## config.mk

```make
export PLATFORM = asap7
export DESIGN_NAME = uart_rx_ctrl
export DESIGN_NICKNAME = d
export VERILOG_FILES = /design/src/rtl/uart_rx_ctrl.sv
export SDC_FILE = /design/constraint.sdc
export NUM_CORES = 1
export LEC_CHECK = 0
export BUFFER_PORTS_ARGS = -buffer_cell BUFx2_ASAP7_75t_R
export CORE_MARGIN = 1
export CORE_UTILIZATION = 30
export CORNER = TC
export CTS_CLUSTER_DIAMETER = 20
export DETAILED_ROUTE_END_ITERATION = 12
export MAX_ROUTING_LAYER = M5
export SYNTH_ARGS = -nofsm -noshare
export SYNTH_HDL_FRONTEND = slang
export SYNTH_SLANG_ARGS = --single-unit
```

## constraint.sdc

```tcl
# times in ps, capacitances in fF
create_clock -name PCLK -period 300 [get_ports PCLK]
set_input_delay 30 -clock PCLK [delete_from_list [all_inputs] [get_ports PCLK]]
set_output_delay 30 -clock PCLK [all_outputs]
set_load 0.5 [all_outputs]
```

## src/rtl/uart_rx_ctrl.sv

```systemverilog
// UART receive controller: synchronises RX, tracks start/data/parity/stop bits on
// oversample ticks and holds the received byte plus sticky error status for uart_regs.
module uart_rx_ctrl #(
    parameter int unsigned OVERSAMPLE  = 16,
    parameter int unsigned SYNC_STAGES = 2
) (
    input  logic       PCLK,
    input  logic       PRESET,
    input  logic       rx_sample_pulse,
    input  logic       RX,
    input  logic       data_bits,
    input  logic       parity_en,
    input  logic       parity_odd0_even1,
    input  logic       rx_data_reg_rd,
    output logic [7:0] rx_data,
    output logic       rx_ready,
    output logic       parity_err,
    output logic       framing_err,
    output logic       overflow
);

    localparam int unsigned TW = (OVERSAMPLE > 2) ? $clog2(OVERSAMPLE) : 1;
    localparam logic [TW-1:0] MID  = TW'(OVERSAMPLE / 2);
    localparam logic [TW-1:0] LAST = TW'(OVERSAMPLE - 1);

    typedef enum logic [2:0] {
        IDLE,
        START,
        DATA,
        PARITY,
        STOP
    } state_t;

    state_t                 state, state_nxt;
    logic [SYNC_STAGES-1:0] sync;
    logic                   rxs;
    logic [TW-1:0]          tick_cnt, tick_nxt;
    logic [3:0]             bit_cnt, bit_nxt;
    logic [7:0]             shreg, shreg_nxt;
    logic                   par_acc, par_acc_nxt;
    logic                   perr_seen, perr_seen_nxt;
    logic                   armed, armed_nxt;
    logic                   cfg_8bit, cfg_8bit_nxt;
    logic                   cfg_pen, cfg_pen_nxt;
    logic                   cfg_even, cfg_even_nxt;
    logic                   sample, last_bit;
    logic                   frame_ok, frame_bad;
    logic [7:0]             frame_byte;
    logic [7:0]             data_nxt;
    logic                   ready_nxt, perr_nxt, ferr_nxt, ovf_nxt;

    always_ff @(posedge PCLK or posedge PRESET) begin
        if (PRESET) begin
            sync <= '1;
        end else begin
            sync <= {sync[SYNC_STAGES-2:0], RX};
        end
    end

    always_comb begin
        rxs = sync[SYNC_STAGES-1];
    end

    always_ff @(posedge PCLK or posedge PRESET) begin
        if (PRESET) begin
            state     <= IDLE;
            tick_cnt  <= '0;
            bit_cnt   <= '0;
            shreg     <= '0;
            par_acc   <= 1'b0;
            perr_seen <= 1'b0;
            armed     <= 1'b1;
            cfg_8bit  <= 1'b0;
            cfg_pen   <= 1'b0;
            cfg_even  <= 1'b0;
        end else begin
            state     <= state_nxt;
            tick_cnt  <= tick_nxt;
            bit_cnt   <= bit_nxt;
            shreg     <= shreg_nxt;
            par_acc   <= par_acc_nxt;
            perr_seen <= perr_seen_nxt;
            armed     <= armed_nxt;
            cfg_8bit  <= cfg_8bit_nxt;
            cfg_pen   <= cfg_pen_nxt;
            cfg_even  <= cfg_even_nxt;
        end
    end

    // After the START mid-bit check tick_cnt restarts at 0, so every later mid-bit
    // sample lands on the tick where tick_cnt is about to wrap.
    always_comb begin
        state_nxt     = state;
        tick_nxt      = tick_cnt;
        bit_nxt       = bit_cnt;
        shreg_nxt     = shreg;
        par_acc_nxt   = par_acc;
        perr_seen_nxt = perr_seen;
        armed_nxt     = armed;
        cfg_8bit_nxt  = cfg_8bit;
        cfg_pen_nxt   = cfg_pen;
        cfg_even_nxt  = cfg_even;
        frame_ok      = 1'b0;
        frame_bad     = 1'b0;
        sample        = (tick_cnt == LAST);
        last_bit      = cfg_8bit ? (bit_cnt == 4'd7) : (bit_cnt == 4'd6);

        if (rx_sample_pulse) begin
            case (state)
                IDLE: begin
                    if (rxs) begin
                        armed_nxt = 1'b1;
                    end else if (armed) begin
                        state_nxt     = START;
                        tick_nxt      = TW'(1);
                        bit_nxt       = '0;
                        par_acc_nxt   = 1'b0;
                        perr_seen_nxt = 1'b0;
                        cfg_8bit_nxt  = data_bits;
                        cfg_pen_nxt   = parity_en;
                        cfg_even_nxt  = parity_odd0_even1;
                    end
                end
                START: begin
                    if (tick_cnt == MID) begin
                        tick_nxt  = '0;
                        state_nxt = rxs ? IDLE : DATA;
                    end else begin
                        tick_nxt = tick_cnt + TW'(1);
                    end
                end
                DATA: begin
                    tick_nxt = tick_cnt + TW'(1);
                    if (sample) begin
                        shreg_nxt   = {rxs, shreg[7:1]};
                        par_acc_nxt = par_acc ^ rxs;
                        bit_nxt     = bit_cnt + 4'd1;
                        if (last_bit) begin
                            state_nxt = cfg_pen ? PARITY : STOP;
                        end
                    end
                end
                PARITY: begin
                    tick_nxt = tick_cnt + TW'(1);
                    if (sample) begin
                        perr_seen_nxt = ((par_acc ^ rxs) == cfg_even);
                        state_nxt     = STOP;
                    end
                end
                STOP: begin
                    tick_nxt = tick_cnt + TW'(1);
                    if (sample) begin
                        state_nxt = IDLE;
                        tick_nxt  = '0;
                        if (rxs) begin
                            frame_ok = 1'b1;
                        end else begin
                            frame_bad = 1'b1;
                            armed_nxt = 1'b0;
                        end
                    end
                end
                default: begin
                    state_nxt = IDLE;
                    tick_nxt  = '0;
                end
            endcase
        end
    end

    // A read in the same cycle as frame completion is applied first, so the new
    // frame sees an empty holding register.
    always_comb begin
        frame_byte = cfg_8bit ? shreg : {1'b0, shreg[7:1]};
        data_nxt   = rx_data;
        ready_nxt  = rx_ready    & ~rx_data_reg_rd;
        perr_nxt   = parity_err  & ~rx_data_reg_rd;
        ferr_nxt   = framing_err & ~rx_data_reg_rd;
        ovf_nxt    = overflow    & ~rx_data_reg_rd;
        if (frame_bad) begin
            ferr_nxt = 1'b1;
        end
        if (frame_ok) begin
            if (!ready_nxt) begin
                data_nxt  = frame_byte;
                ready_nxt = 1'b1;
                perr_nxt  = perr_nxt | perr_seen;
            end else begin
                ovf_nxt = 1'b1;
            end
        end
    end

    always_ff @(posedge PCLK or posedge PRESET) begin
        if (PRESET) begin
            rx_data     <= '0;
            rx_ready    <= 1'b0;
            parity_err  <= 1'b0;
            framing_err <= 1'b0;
            overflow    <= 1'b0;
        end else begin
            rx_data     <= data_nxt;
            rx_ready    <= ready_nxt;
            parity_err  <= perr_nxt;
            framing_err <= ferr_nxt;
            overflow    <= ovf_nxt;
        end
    end

endmodule

```

Word level (Yosys, flattened, before mapping)
Cells that the tools add are included.
- output and inout bits: 12
- register bits after elaboration: 39
- bits of input ports: 8
- logic and storage cells: 103
- reductions and logical operators: 13
- mux-type cells: 45
- bitwise gates (word level): 9
- add/sub/neg operators: 2
- equality and inequality tests: 18
- operator list (cell ; number):
    2-to-1 mux 4 bit ; 7
    2-to-1 mux 3 bit ; 8
    2-to-1 mux 1 bit ; 22
    != test 2 bit, second input constant ; 9
    one-hot mux 4 bit (4 select lines) ; 1
    one-hot mux 3 bit (5 select lines) ; 1
    AND reduction 5 bit ; 3
    adder 4 x 1 -> 4 bit, second input constant ; 2
    equality test 4 x 3 -> 1 bit, second input constant ; 2
    equality test 4 bit, second input constant ; 2
    2-to-1 mux 8 bit ; 1
    one-hot mux 4 bit (2 select lines) ; 1
    AND reduction 8 bit ; 1
    equality test 3 x 2 -> 1 bit, second input constant ; 2
    one-hot mux 1 bit (2 select lines) ; 3
    AND reduction 3 bit ; 2
    nonzero test 2 bit ; 3
    AND 1 bit ; 4
    AND reduction 4 bit ; 1
    equality test 3 x 1 -> 1 bit, second input constant ; 1
    equality test 3 bit, second input constant ; 1
    logical NOT 3 bit ; 1
    NOT 1 bit ; 3
    2-to-1 mux 2 bit ; 1
    5 further kinds ; 5

Longest topological paths before layout
Gate-level depths: netlist of run 1.
- depth after elaboration: 5
- mapped depth: 8
- gate-level depth less buffers: 5

Worst setup path after synthesis of run 1
OpenSTA, ideal clock, no wires.
- path type: reg2reg
- from: register tick_cnt[1]
- to: register rx_data[0]
- data arrival time: 291.9 ps
- path buffers: 2
- data required time: 281.2 ps
- cell stages (with the launch flop): 8
- path slack: -10.7 ps
- period minus slack after synthesis: 310.7 ps
- library setup time: 18.8 ps
- cells stage by stage: DFFASRHQNx1 -> OR4x1 -> OR5x1 -> AO21x1 -> BUFx6f -> BUFx6f -> NAND2x1 -> OA21x2
- cells in the longest elaborated chain, start to end: 5
- RTL lines (element ; RTL line ; RTL):
    start: declaration ; 37 ; logic [TW-1:0] tick_cnt, tick_nxt;
    start signal: assignment ; 78 ; tick_cnt <= tick_nxt;
    equality test 4 bit ; 105 ; sample = (tick_cnt == LAST);
    2-to-1 mux 1 bit ; 152 ; if (sample) begin
    2-to-1 mux 1 bit ; 109 ; case (state)
    2-to-1 mux 1 bit ; 108 ; if (rx_sample_pulse) begin
    AND reduction 2 bit (no line) ; n/a ;
    end signal: assignment ; 202 ; rx_data <= data_nxt;
    end: declaration ; 15 ; output logic [7:0] rx_data,
No other way between the ends.
A chain may end at the register's enable or synchronous reset.

Final worst setup path of run 1
- from: register state[2]
- to: register shreg[2]
- cells in the longest elaborated chain, start to end: 2
- RTL lines (element ; RTL line ; RTL):
    start: declaration ; 34 ; state_t state, state_nxt;
    start signal: assignment ; 77 ; state <= state_nxt;
    equality test 3 x 2 -> 1 bit ; 109 ;
    AND reduction 3 bit (no line) ; n/a ;
    end signal: assignment ; 80 ; shreg <= shreg_nxt;
    end: declaration ; 39 ; logic [7:0] shreg, shreg_nxt;
No other way between the ends.

==> results of run 1 <==
==> power by group <==
part           switching [mW]  internal (mW)  leakage [nW]
Combinational           0.175          0.187          19.0
Sequential             0.0521          0.199          6.39
Clock                  0.0537         0.0358         0.819
Total                   0.281          0.422          26.2
==> state kept, by name, indices dropped and copies added (netlist names), 2 cells and up <==
signal and cells:
rx_data 8, bit_cnt 4, sync 2, shreg 8, tick_cnt 4, state 3
==> cells by family after synthesis <==
group,count (synthesis),synth area share (%)
AOI/OAI and AO/OA,69,23.1
xor gates and xnor gates,3,1.51
buffers and inverters,51,8.87
DFF,39,46.4
other,1,0.137
and+or+nand+nor,69,19.9
==> metal layers <==
layer / global-route usage [%] / vias up / wire length [um]
M7: - / - / 0
M6: - / 0 / 0
M5: 0.935 / 0 / 8
M4: 1.65 / 13 / 45
M3: 9.46 / 102 / 275
M2: 11.3 / 1257 / 238
M1: - / 884 / -
==> synthesized netlist by cell type, types with 3 or more instances <==
cell type	number	area, um2
DFFASRHQNx1_ASAP7_75t_R	39	14.8
INVx1_ASAP7_75t_R	38	1.66
OA21x2_ASAP7_75t_R	35	3.57
NAND2x1_ASAP7_75t_R	33	2.89
AO21x1_ASAP7_75t_R	12	1.05
AND3x1_ASAP7_75t_R	10	0.875
BUFx2_ASAP7_75t_R	10	0.729
OR3x1_ASAP7_75t_R	8	0.700
OAI21x1_ASAP7_75t_R	7	0.816
AOI21x1_ASAP7_75t_R	6	0.700
OR4x1_ASAP7_75t_R	6	0.612
AND2x2_ASAP7_75t_R	3	0.262
BUFx6f_ASAP7_75t_R	3	0.437
NOR2x1_ASAP7_75t_R	3	0.262
OA211x2_ASAP7_75t_R	3	0.350
OAI22x1_ASAP7_75t_R	3	0.437
==> critical path, cell delays in order (launching register included) <==
cell                     delay, ps
DFFASRHQNx1_ASAP7_75t_R         92
BUFx3_ASAP7_75t_R               38
AND3x1_ASAP7_75t_R              43
AND3x1_ASAP7_75t_R              29
BUFx3_ASAP7_75t_R               34
OA21x2_ASAP7_75t_R              30
==> final cells by class <==
| cell class | instances | share of cell area [%] |
|---|---|---|
| Timing Repair Buffer | 47 | 9.59 |
| Inverter | 38 | 4.26 |
| Tie cell | 39 | 4.37 |
| Multi-Input combinational cell | 141 | 36.5 |
| Clock inverter | 1 | 0.224 |
| Clock buffer | 7 | 1.64 |
| Sequential cell | 39 | 37.8 |
| Tap cell | 74 | 5.52 |
==> metrics by stage <==
| step | power, mW | std cells | utilization [%] | cell area [um2] |
|---|---|---|---|---|
| after global routing | 0.733 | 386 | 38.1 | 39.1 |
| after detailed placement | 0.615 | 368 | 36.7 | 37.6 |
| final | 0.703 | 386 | 38.1 | 39.1 |
| after CTS | 0.704 | 385 | 38.0 | 39.0 |
| after floorplan | 0.560 | 270 | - | 33.7 |
| after global placement | 0.612 | 368 | 36.7 | 37.6 |
==> final timing paths <==
path / start / end / slack, ps / depth (start not counted)
max: state[2] / shreg[2] / 10 / 5
max reg2reg: state[2] / shreg[2] / 10 / 5
max in group asynchronous: PRESET / rx_data[0] / 191 / 4
min: parity_odd0_even1 / cfg_even / 7 / 3
min in group asynchronous: PRESET / state[2] / 15 / 3
min reg2reg: sync[0] / sync[1] / 45 / 1
==> timing repair <==
item                                   CTS  global route
gates resized for setup                  0             0
hold buffers                             9             1
endpoints found under the hold margin    9             1
==> flow_results.org, run 1 <==
** Status
- Status :: complete, no violations

** Timing
- Setup repair after global routing left no endpoint under its margin.
- Measured against its own limit, the worst slew margin works out to ~60%.
- In the post-route analysis, the smallest setup slack over all paths is between 10 and 15 ps.
- Setup violations remaining at the end of the flow were counted as 0.
- Static timing analysis puts the maximum clock frequency at 3450 MHz.
- Minimum clock period after layout :: around 290 ps
- Worst Max-Slew Pin Slew :: 131 ps
- The number of max-slew violations in the final report was 0.
- Across all hold checks on the routed design, the worst slack comes to ~7.2 ps.
- Setup total negative slack on the finished layout was measured at 0 ps.
- Largest clock skew in the final design :: a little under 6 ps
- Post-route clock period utilization :: 96.6%
- Final hold violation count :: 0

** Critical path
- Highest fanout seen on the critical path :: 16
- The critical path is of the flip-flop to flip-flop type.
- STA puts the critical path data required time at 339 ps.
- CP arrival :: 328 ps
- STA classifies the critical path endpoint as a flip-flop.
- Startpoint class of the critical path :: flip-flop

** Global routing
- Via count of the first global-routing pass :: 2075
- Total congestion overflow after global routing :: 0
- Pin count of the biggest net entering global routing :: 20
- The first global-routing pass estimated 961 um of wire.
- Global Route Usage Sum :: about 6.2%

** Detailed routing
- DRT antenna net count :: 0
- Post-detailed-route wirelength per cell :: around 1.5 um
- Via density :: about 5.8
- Detailed-routing iteration count for the pre-antenna-repair pass :: 4
- DRC errors left :: 0
- The routed layout has between 2000 and 2500 vias.
- Total wirelength of the detailed-routed design :: roughly 570 um
- The detailed router finished its first iteration with 44 violations.

** Synthesis
- Number of distinct library cells after synthesis :: 26
- Share of flip-flops with an asynchronous set or reset :: 100%
- Mapped Cells :: around 230
- Syn_area_per_cell :: approximately 0.14 um2
- Mapped cell area :: 31.9 um2
- Sequential cells were found to cover between 40% and 50% of the synthesized design area.
- Number of flip-flops and latches in the synthesized netlist :: 39
- In the synthesized netlist the dominant register cell turns out to be DFFASRHQNx1_ASAP7_75t_R.
- Synthesis Warnings :: 1

** Worst hold path
- Min-delay worst type :: input pin to flip-flop

** CTS
- Clock slew at the register clock pins of the worst setup and hold paths :: just under 40 ps
- CTS H-tree lvls :: 2
- Clock insertion delay at the later pin of the skew report :: roughly 55 ps
- Setup bufs post-CTS :: 0
- The clock drives 39 sinks.
- Maximum count of clock buffers along a single path :: 2
- The number of clock buffers added by TritonCTS is 5.
- Cell chosen for the clock root :: BUFx2_ASAP7_75t_R
- TritonCTS clock tree :: built

** Power and ir drop
- The worst-case IR drop observed on VDD is roughly 0.0047 V.
- Leak Pwr :: about 26 nW
- Dividing total power by cell area gives a power density of 18000 nW/um2.

** Cells and area
- P&R area growth vs syn :: 22.6%
- The number of antenna diodes in the final layout is 0.
- In the layout the commonest cells are 39 x DFFASRHQNx1_ASAP7_75t_R, 39 x TIEHIx1_ASAP7_75t_R, 38 x INVx1_ASAP7_75t_R.
- The multi-input combinational cells in the finished layout cover a total of ~14 um2.
- Ratio of cells with drive above 1 in the final layout :: approximately 32%
- Across the whole layout, storage elements account for approximately 15 um2.
- Total of fill cells in the finished design :: between 500 and 600
- After the last flow step, the layout net total stands at around 320.

** Placement
- Final HPWL from detailed placement :: 425 um
- The count of buffers added on input and output ports is 19.
- OpenSTA, run right after detailed placement, puts the worst setup slack at 19.2 ps.
- GP Congestion :: 0.566

** Floorplanning
- The die covers 151 um2.
- Starting density of the core :: 31.1%
- Pin placement for this block handled 20 I/O pins.
- The floorplan has 37 rows.
- Die Width :: about 12 um
- Height of the chip :: between 10 and 15 um
- Core region area :: between 100 and 150 um2

** Job
- Number of maximum-capacitance violations :: 0
Power figures use the tool's default switching activity.
==> run 2, diff against run 1 <==
==> constraint.sdc (replaced) <==
# times in ps, capacitances in fF
create_clock -name PCLK -period 300 [get_ports PCLK]
set_input_delay 45 -clock PCLK [delete_from_list [all_inputs] [get_ports PCLK]]
set_output_delay 45 -clock PCLK [all_outputs]
set_load 0.5 [all_outputs]
==> flow_results.org, run 2 (synthesis gave the netlist of run 1 again) <==
** Power and ir drop
- The design draws between 0.7 and 0.8 mW.
- Summed over all cells, the static leakage comes to between 20 and 30 nW.
- The worst-case IR drop observed on VDD is about 0.0046 V.
- Dividing total power by cell area gives a power density of around 18000 nW/um2.

** Cells and area
- For this run, the number of standard cells in the final layout without fillers is 380.
- The largest registers in the layout are rx_data: 8 flops, shreg: 8 flops.
- Summing all non-filler instances in the final layout gives an area of between 30 and 40 um2.
- The number of antenna diodes in the final layout is 0.
- Top library cells by usage in the layout, fill and taps aside :: 39 x DFFASRHQNx1_ASAP7_75t_R, 39 x TIEHIx1_ASAP7_75t_R, 38 x INVx1_ASAP7_75t_R
- P&R area growth vs syn :: 21.2%
- Final net count :: about 310
- In the final layout, the share of cells above drive strength 1 is 30.7%.

** CTS
- At the later pin of the worst-skew pair, clock insertion delay measures between 50 and 60 ps.
- Count of instances resized after the clock tree is built :: 0
- Clock-pin slew was measured on the worst setup and hold paths at about 39 ps.
- CTS H-tree lvls :: 2
- Counting every sink on the clock net gives 39.
- Hold bufs inserted after CTS :: 2
- TritonCTS built the clock tree.
- The clock passes through at most 2 buffers.
- Setup bufs post-CTS :: 0
- Cell chosen for the clock root :: BUFx2_ASAP7_75t_R
- Inserted Clock Buffers :: 5

** Detailed routing
- Wires add up to ~560 um.
- The first routing iteration left 50 violations.
- Total vias in the final route :: roughly 2200
- DRT antenna net count :: 0
- In the routed layout, each cell is associated on average with a via count of roughly 5.8.
- DRC errors left :: 0
- Post-detailed-route wirelength per cell :: roughly 1.5 um
- The first detailed-routing pass took 3 iterations.

** Status
- Status :: complete, no violations

** Global routing
- Entering global routing, the biggest net connects 20 pins.
- For this run, the total global-route usage over all layers was measured as a little over 6%.
- Total congestion overflow after global routing :: 0
- Via count of the first global-routing pass :: 2065
- The first global-routing pass estimated around 940 um of wire.

** Timing
- Hold is met by 4.34 ps.
- Worst Max-Slew Pin Slew :: between 100 and 150 ps
- Final setup violating endpoints :: 0
- Minimum clock period after layout :: slightly below 300 ps
- The final number of hold-violating endpoints is 0.
- The number of max-slew violations in the final report was 0.
- RSZ-0062 raised after global routing :: false
- Max-Slew Margin vs Limit :: a little over 60%
- Based on the critical path, the design can be clocked at up to approximately 3400 MHz.
- Post-route clock period utilization :: between 90% and 100%
- Largest clock skew in the final design :: 5.34 ps

** Floorplanning
- Area of the die :: 151 um2
- Count of pins on the block boundary :: 20
- Number of placement rows :: 37
- Height of the chip :: around 12 um
- Core region area :: 102 um2
- Measured along the x axis, the die boundary spans approximately 12 um.
- For this configuration, the core starts out at a cell density of between 30% and 40%.

** Placement
- Final HPWL from detailed placement :: between 400 and 500 um
- The placed instances occupy a cell area of approximately 38 um2.
- Routability-driven placement finished with a final weighted congestion of 0.543.
- Number of cells in the design after placement :: ~370
- Port buffering added 19 buffers.

** Critical path
- The critical path is of the flip-flop to flip-flop type.
- CP arrival :: 330 ps
- Critical Path End Type :: flip-flop
- The worst register-to-register path begins at tick_cnt[3].
- STA classifies the critical path startpoint as a flip-flop.
- Startpoint of the worst setup timing path :: tick_cnt[3]
- STA puts the critical path data required time at around 340 ps.
- Highest fanout seen on the critical path :: 5

** Job
- The tool flagged a number of max-cap violations equal to 0.

** Worst hold path
- Min-delay worst type :: input pin to flip-flop
- Worst hold path startpoint :: parity_odd0_even1
[run 2: power breakdown]
group	switching [mW]	total (mW)	internal [mW]	leakage [nW]
sequential	0.0531	0.252	0.199	6.39
clock	0.0528	0.0885	0.0358	0.819
combinational	0.175	0.361	0.186	18.6
[run 2: worst paths after layout]
kind | to | slack (ps) | cells past startpoint
min reg2reg | sync[1] | 46 | 1
max reg2reg | par_acc | 8 | 7
min | cfg_even | 4 | 2
max | par_acc | 8 | 7
max in group asynchronous | shreg[2] | 198 | 3
min in group asynchronous | bit_cnt[2] | 14 | 2
[run 2: metal layers]
layer | track usage, % | wire, um
M2 | 11.2 | 244
M3 | 9.43 | 270
M4 | 1.49 | 36
M5 | 0.935 | 8
M6 | - | 0
M7 | - | 0
[run 2: cell type report]
cell class / instances / area [um2]
Fill cell: 501 / 63.9
Clock inverter: 1 / 0.0875
Tie cell: 39 / 1.71
Multi-Input combinational cell: 141 / 14.3
Clock buffer: 7 / 0.642
Inverter: 38 / 1.66
Timing Repair Buffer: 41 / 3.32
Tap cell: 74 / 2.16
Sequential cell: 39 / 14.8
[run 2: through the flow]
stage               TNS, ps  setup WS, ps  util (%)
floorplan             -3.45         -3.45         -
global placement          0          19.4      36.8
detailed placement        0          18.6      36.8
CTS                       0          9.39      37.6
global route              0        0.0667      37.7
finish                    0          7.64      37.7
[run 2: critical path, cell delays in order, from the launching register on]
cell and delay (ps):
DFFASRHQNx1_ASAP7_75t_R 68, OR4x1_ASAP7_75t_R 47, BUFx3_ASAP7_75t_R 26, AO21x1_ASAP7_75t_R 24, OR4x1_ASAP7_75t_R 49, BUFx3_ASAP7_75t_R 27, OAI21x1_ASAP7_75t_R 11, OA21x2_ASAP7_75t_R 22
==> run 3, diff against run 2 <==
--- a/config.mk
+++ b/config.mk
@@ -7,7 +7,7 @@
 export LEC_CHECK = 0
 export BUFFER_PORTS_ARGS = -buffer_cell BUFx2_ASAP7_75t_R
 export CORE_MARGIN = 1
-export CORE_UTILIZATION = 30
+export CORE_UTILIZATION = 35
 export CORNER = TC
 export CTS_CLUSTER_DIAMETER = 20
 export DETAILED_ROUTE_END_ITERATION = 12
==> flow_results.org, run 3 (synthesis gave the netlist of run 1 again) <==
** Global routing
- Pin count of the biggest net entering global routing :: 17
- Global-route wire length before repair :: roughly 940 um
- After global routing the overflow that remains totals 0.
- The number of global-route vias before repair is ~2100.
- Global Route Usage Sum :: under 10%

** CTS
- Clock insertion delay at the later pin of the skew report :: 55 ps
- Inserted Clock Buffers :: 5
- Counting every sink on the clock net gives 39.
- The cell sitting at the root of the clock tree is a BUFx2_ASAP7_75t_R.
- Setup bufs post-CTS :: 0
- After clock tree synthesis, the clock-pin slew on the worst setup and hold paths is approximately 39 ps.
- Maximum count of clock buffers along a single path :: 2
- CTS H-tree lvls :: 2
- Count of instances resized after the clock tree is built :: 0
- TritonCTS built the clock tree.
- Hold bufs inserted after CTS :: 2

** Critical path
- In this run the critical register-to-register path is captured at rx_data[5].
- In this run the worst path has a maximum fanout of 16.
- Setup slack of the most critical reg-to-reg path :: ~11 ps
- Ordered list of cells on the worst path :: OR4x1 -> OR5x1 -> AO21x1 -> BUFx6f -> NAND2x1 -> OA21x2
- STA classifies the critical path endpoint as a flip-flop.
- The worst setup path is of the flip-flop to flip-flop kind.
- In this run the critical register-to-register path is launched from tick_cnt[3].
- Startpoint class of the critical path :: flip-flop
- CP arrival :: between 300 and 400 ps
- Highest-delay cell along the critical path :: DFFASRHQNx1_ASAP7_75t_R
- Stage delay of the slowest cell on the critical path :: 67 ps
- At the worst endpoint, the required time is about 340 ps.
- The worst register-to-register path has a depth of 6.

** Floorplanning
- Area of the die :: 133 um2
- Row generation in the floorplan step produced 35 rows.
- Height of the chip :: about 12 um
- The region available for standard cell placement spans 89.8 um2.
- Count of pins on the block boundary :: 20
- The die is 11.5 um wide.
- For this configuration, the core starts out at a cell density of between 30% and 40%.

** Detailed routing
- Post-detailed-route wirelength per cell :: between 1 and 1.5 um
- Wires add up to between 500 and 600 um.
- The pre-antenna-repair detailed-routing pass consisted of 2 iterations.
- After detailed routing, the M3 layer carries between 200 and 300 um of wire.
- In this run the remaining antenna-violating nets after routing total 0.
- Via density :: between 5 and 6
- Post-route M2 wirelength :: roughly 230 um
- Total vias in the final route :: 2184
- Iteration-0 DRC count of the detailed router :: between 50 and 60
- After detailed routing, no signal wire sits above M5.
- After detailed routing, the M4 layer carries 39 um of wire.
- For this run, design rule violations remaining after detail routing come to 0.

** Placement
- OpenSTA, run right after detailed placement, puts the worst setup slack at roughly 23 ps.
- Final HPWL from detailed placement :: about 400 um
- Number of port buffers :: 19
- GP Congestion :: 0.554

** Timing
- Setup violations remaining at the end of the flow were counted as 0.
- Between clock sinks in the finished design, the worst skew comes to 5.93 ps.
- For this run, the top clock speed supported by timing is between 3000 and 4000 MHz.
- The final number of hold-violating endpoints was 0.
- Post-route clock period utilization :: 96.3%
- The worst path in the final design needs a cycle of roughly 290 ps, including I/O delays and setup.
- Hold Slack :: 5.50 ps
- The number of max-slew violations in the final report was 0.
- Setup repair after global routing left no endpoint under its margin.
- Measured against its own limit, the worst slew margin works out to about 57%.
- Smallest setup slack after layout :: roughly 11 ps
- Worst Max-Slew Pin Slew :: between 100 and 150 ps

** Worst hold path
- Worst hold path stage count :: 2
- For hold timing, the worst endpoint is cfg_even.
- The min-delay analysis places its worst path in the category input pin to flip-flop.
- The startpoint identified for the worst hold timing path is parity_odd0_even1.

** Power and ir drop
- Worst ir drop on vdd :: 0.00401 V
- In this run the static leakage power is between 20 and 30 nW.
- In this run the power density over the cells is between 15000 and 20000 nW/um2.

** Cells and area
- Antenna diode instance count :: 0
- The library cells used most frequently in the layout, excluding fill and tap cells, are 39 x DFFASRHQNx1_ASAP7_75t_R, 39 x TIEHIx1_ASAP7_75t_R, 38 x INVx1_ASAP7_75t_R.
- P&R area growth vs syn :: 20.1%
- Regs by FF count :: rx_data: 8 flops, shreg: 8 flops
- Cells with a size suffix above 1 make up a little under a third of the layout.
- Final net count :: between 300 and 400

** Job
- The tool flagged a number of max-cap violations equal to 0.

** Status
- Status :: complete, no violations
## run 3: cell count changes in the layout (fill, tap and decap cells not counted), sizes merged
cell  delta
BUF      -2
INV      +1
## run 3: area by class of cell
class	count	area, um2
fill	475	51.5
sequential	39	14.8
multi-input combinational	141	14.3
timing repair buffer	40	3.24
tap	70	2.04
tie	39	1.71
inverter	38	1.66
clock buffer	6	0.437
clock inverter	2	0.146
## run 3: stage by stage
step	instances	setup TNS [ps]	area, um2	total power [mW]	utilization (%)
after global placement	364	0	37.5	0.611	41.7
after global routing	375	0	38.3	0.716	42.6
final	375	0	38.3	0.684	42.6
after CTS	374	0	38.2	0.687	42.5
after detailed placement	364	0	37.5	0.612	41.7
after floorplan	270	-3.45	33.7	0.560	-
## run 3: worst max path at each step
stage / startpoint / end / slack [ps] / depth (start not counted)
after floorplan: tick_cnt[0] / rx_data[0] / -3 / 8
after global placement: tick_cnt[3] / par_acc / 22 / 7
after detailed placement: tick_cnt[3] / par_acc / 23 / 7
after CTS: tick_cnt[3] / rx_data[5] / 14 / 6
after global routing: state[2] / shreg[5] / 5 / 5
final: tick_cnt[3] / rx_data[5] / 11 / 6
## run 3: worst max-delay path: cells and delay by family, from the launching register on
kind            cells  cell delay [ps]
buf+inv             1               28
flops               1               67
compound gates      2               57
simple gates        3              114
## run 3: power by group
part	switching (mW)	internal, mW	leakage [nW]
logic	0.175	0.184	18.5
clock network	0.0532	0.0231	0.563
registers	0.0500	0.199	6.39
## run 3: routing by layer
metal  up-vias  global-route usage [%]
M1         870                       -
M3         100                    10.0
M7           -                       -
M4          15                    1.67
M2        1199                    12.6
M6           0                       -
M5           0                    1.52
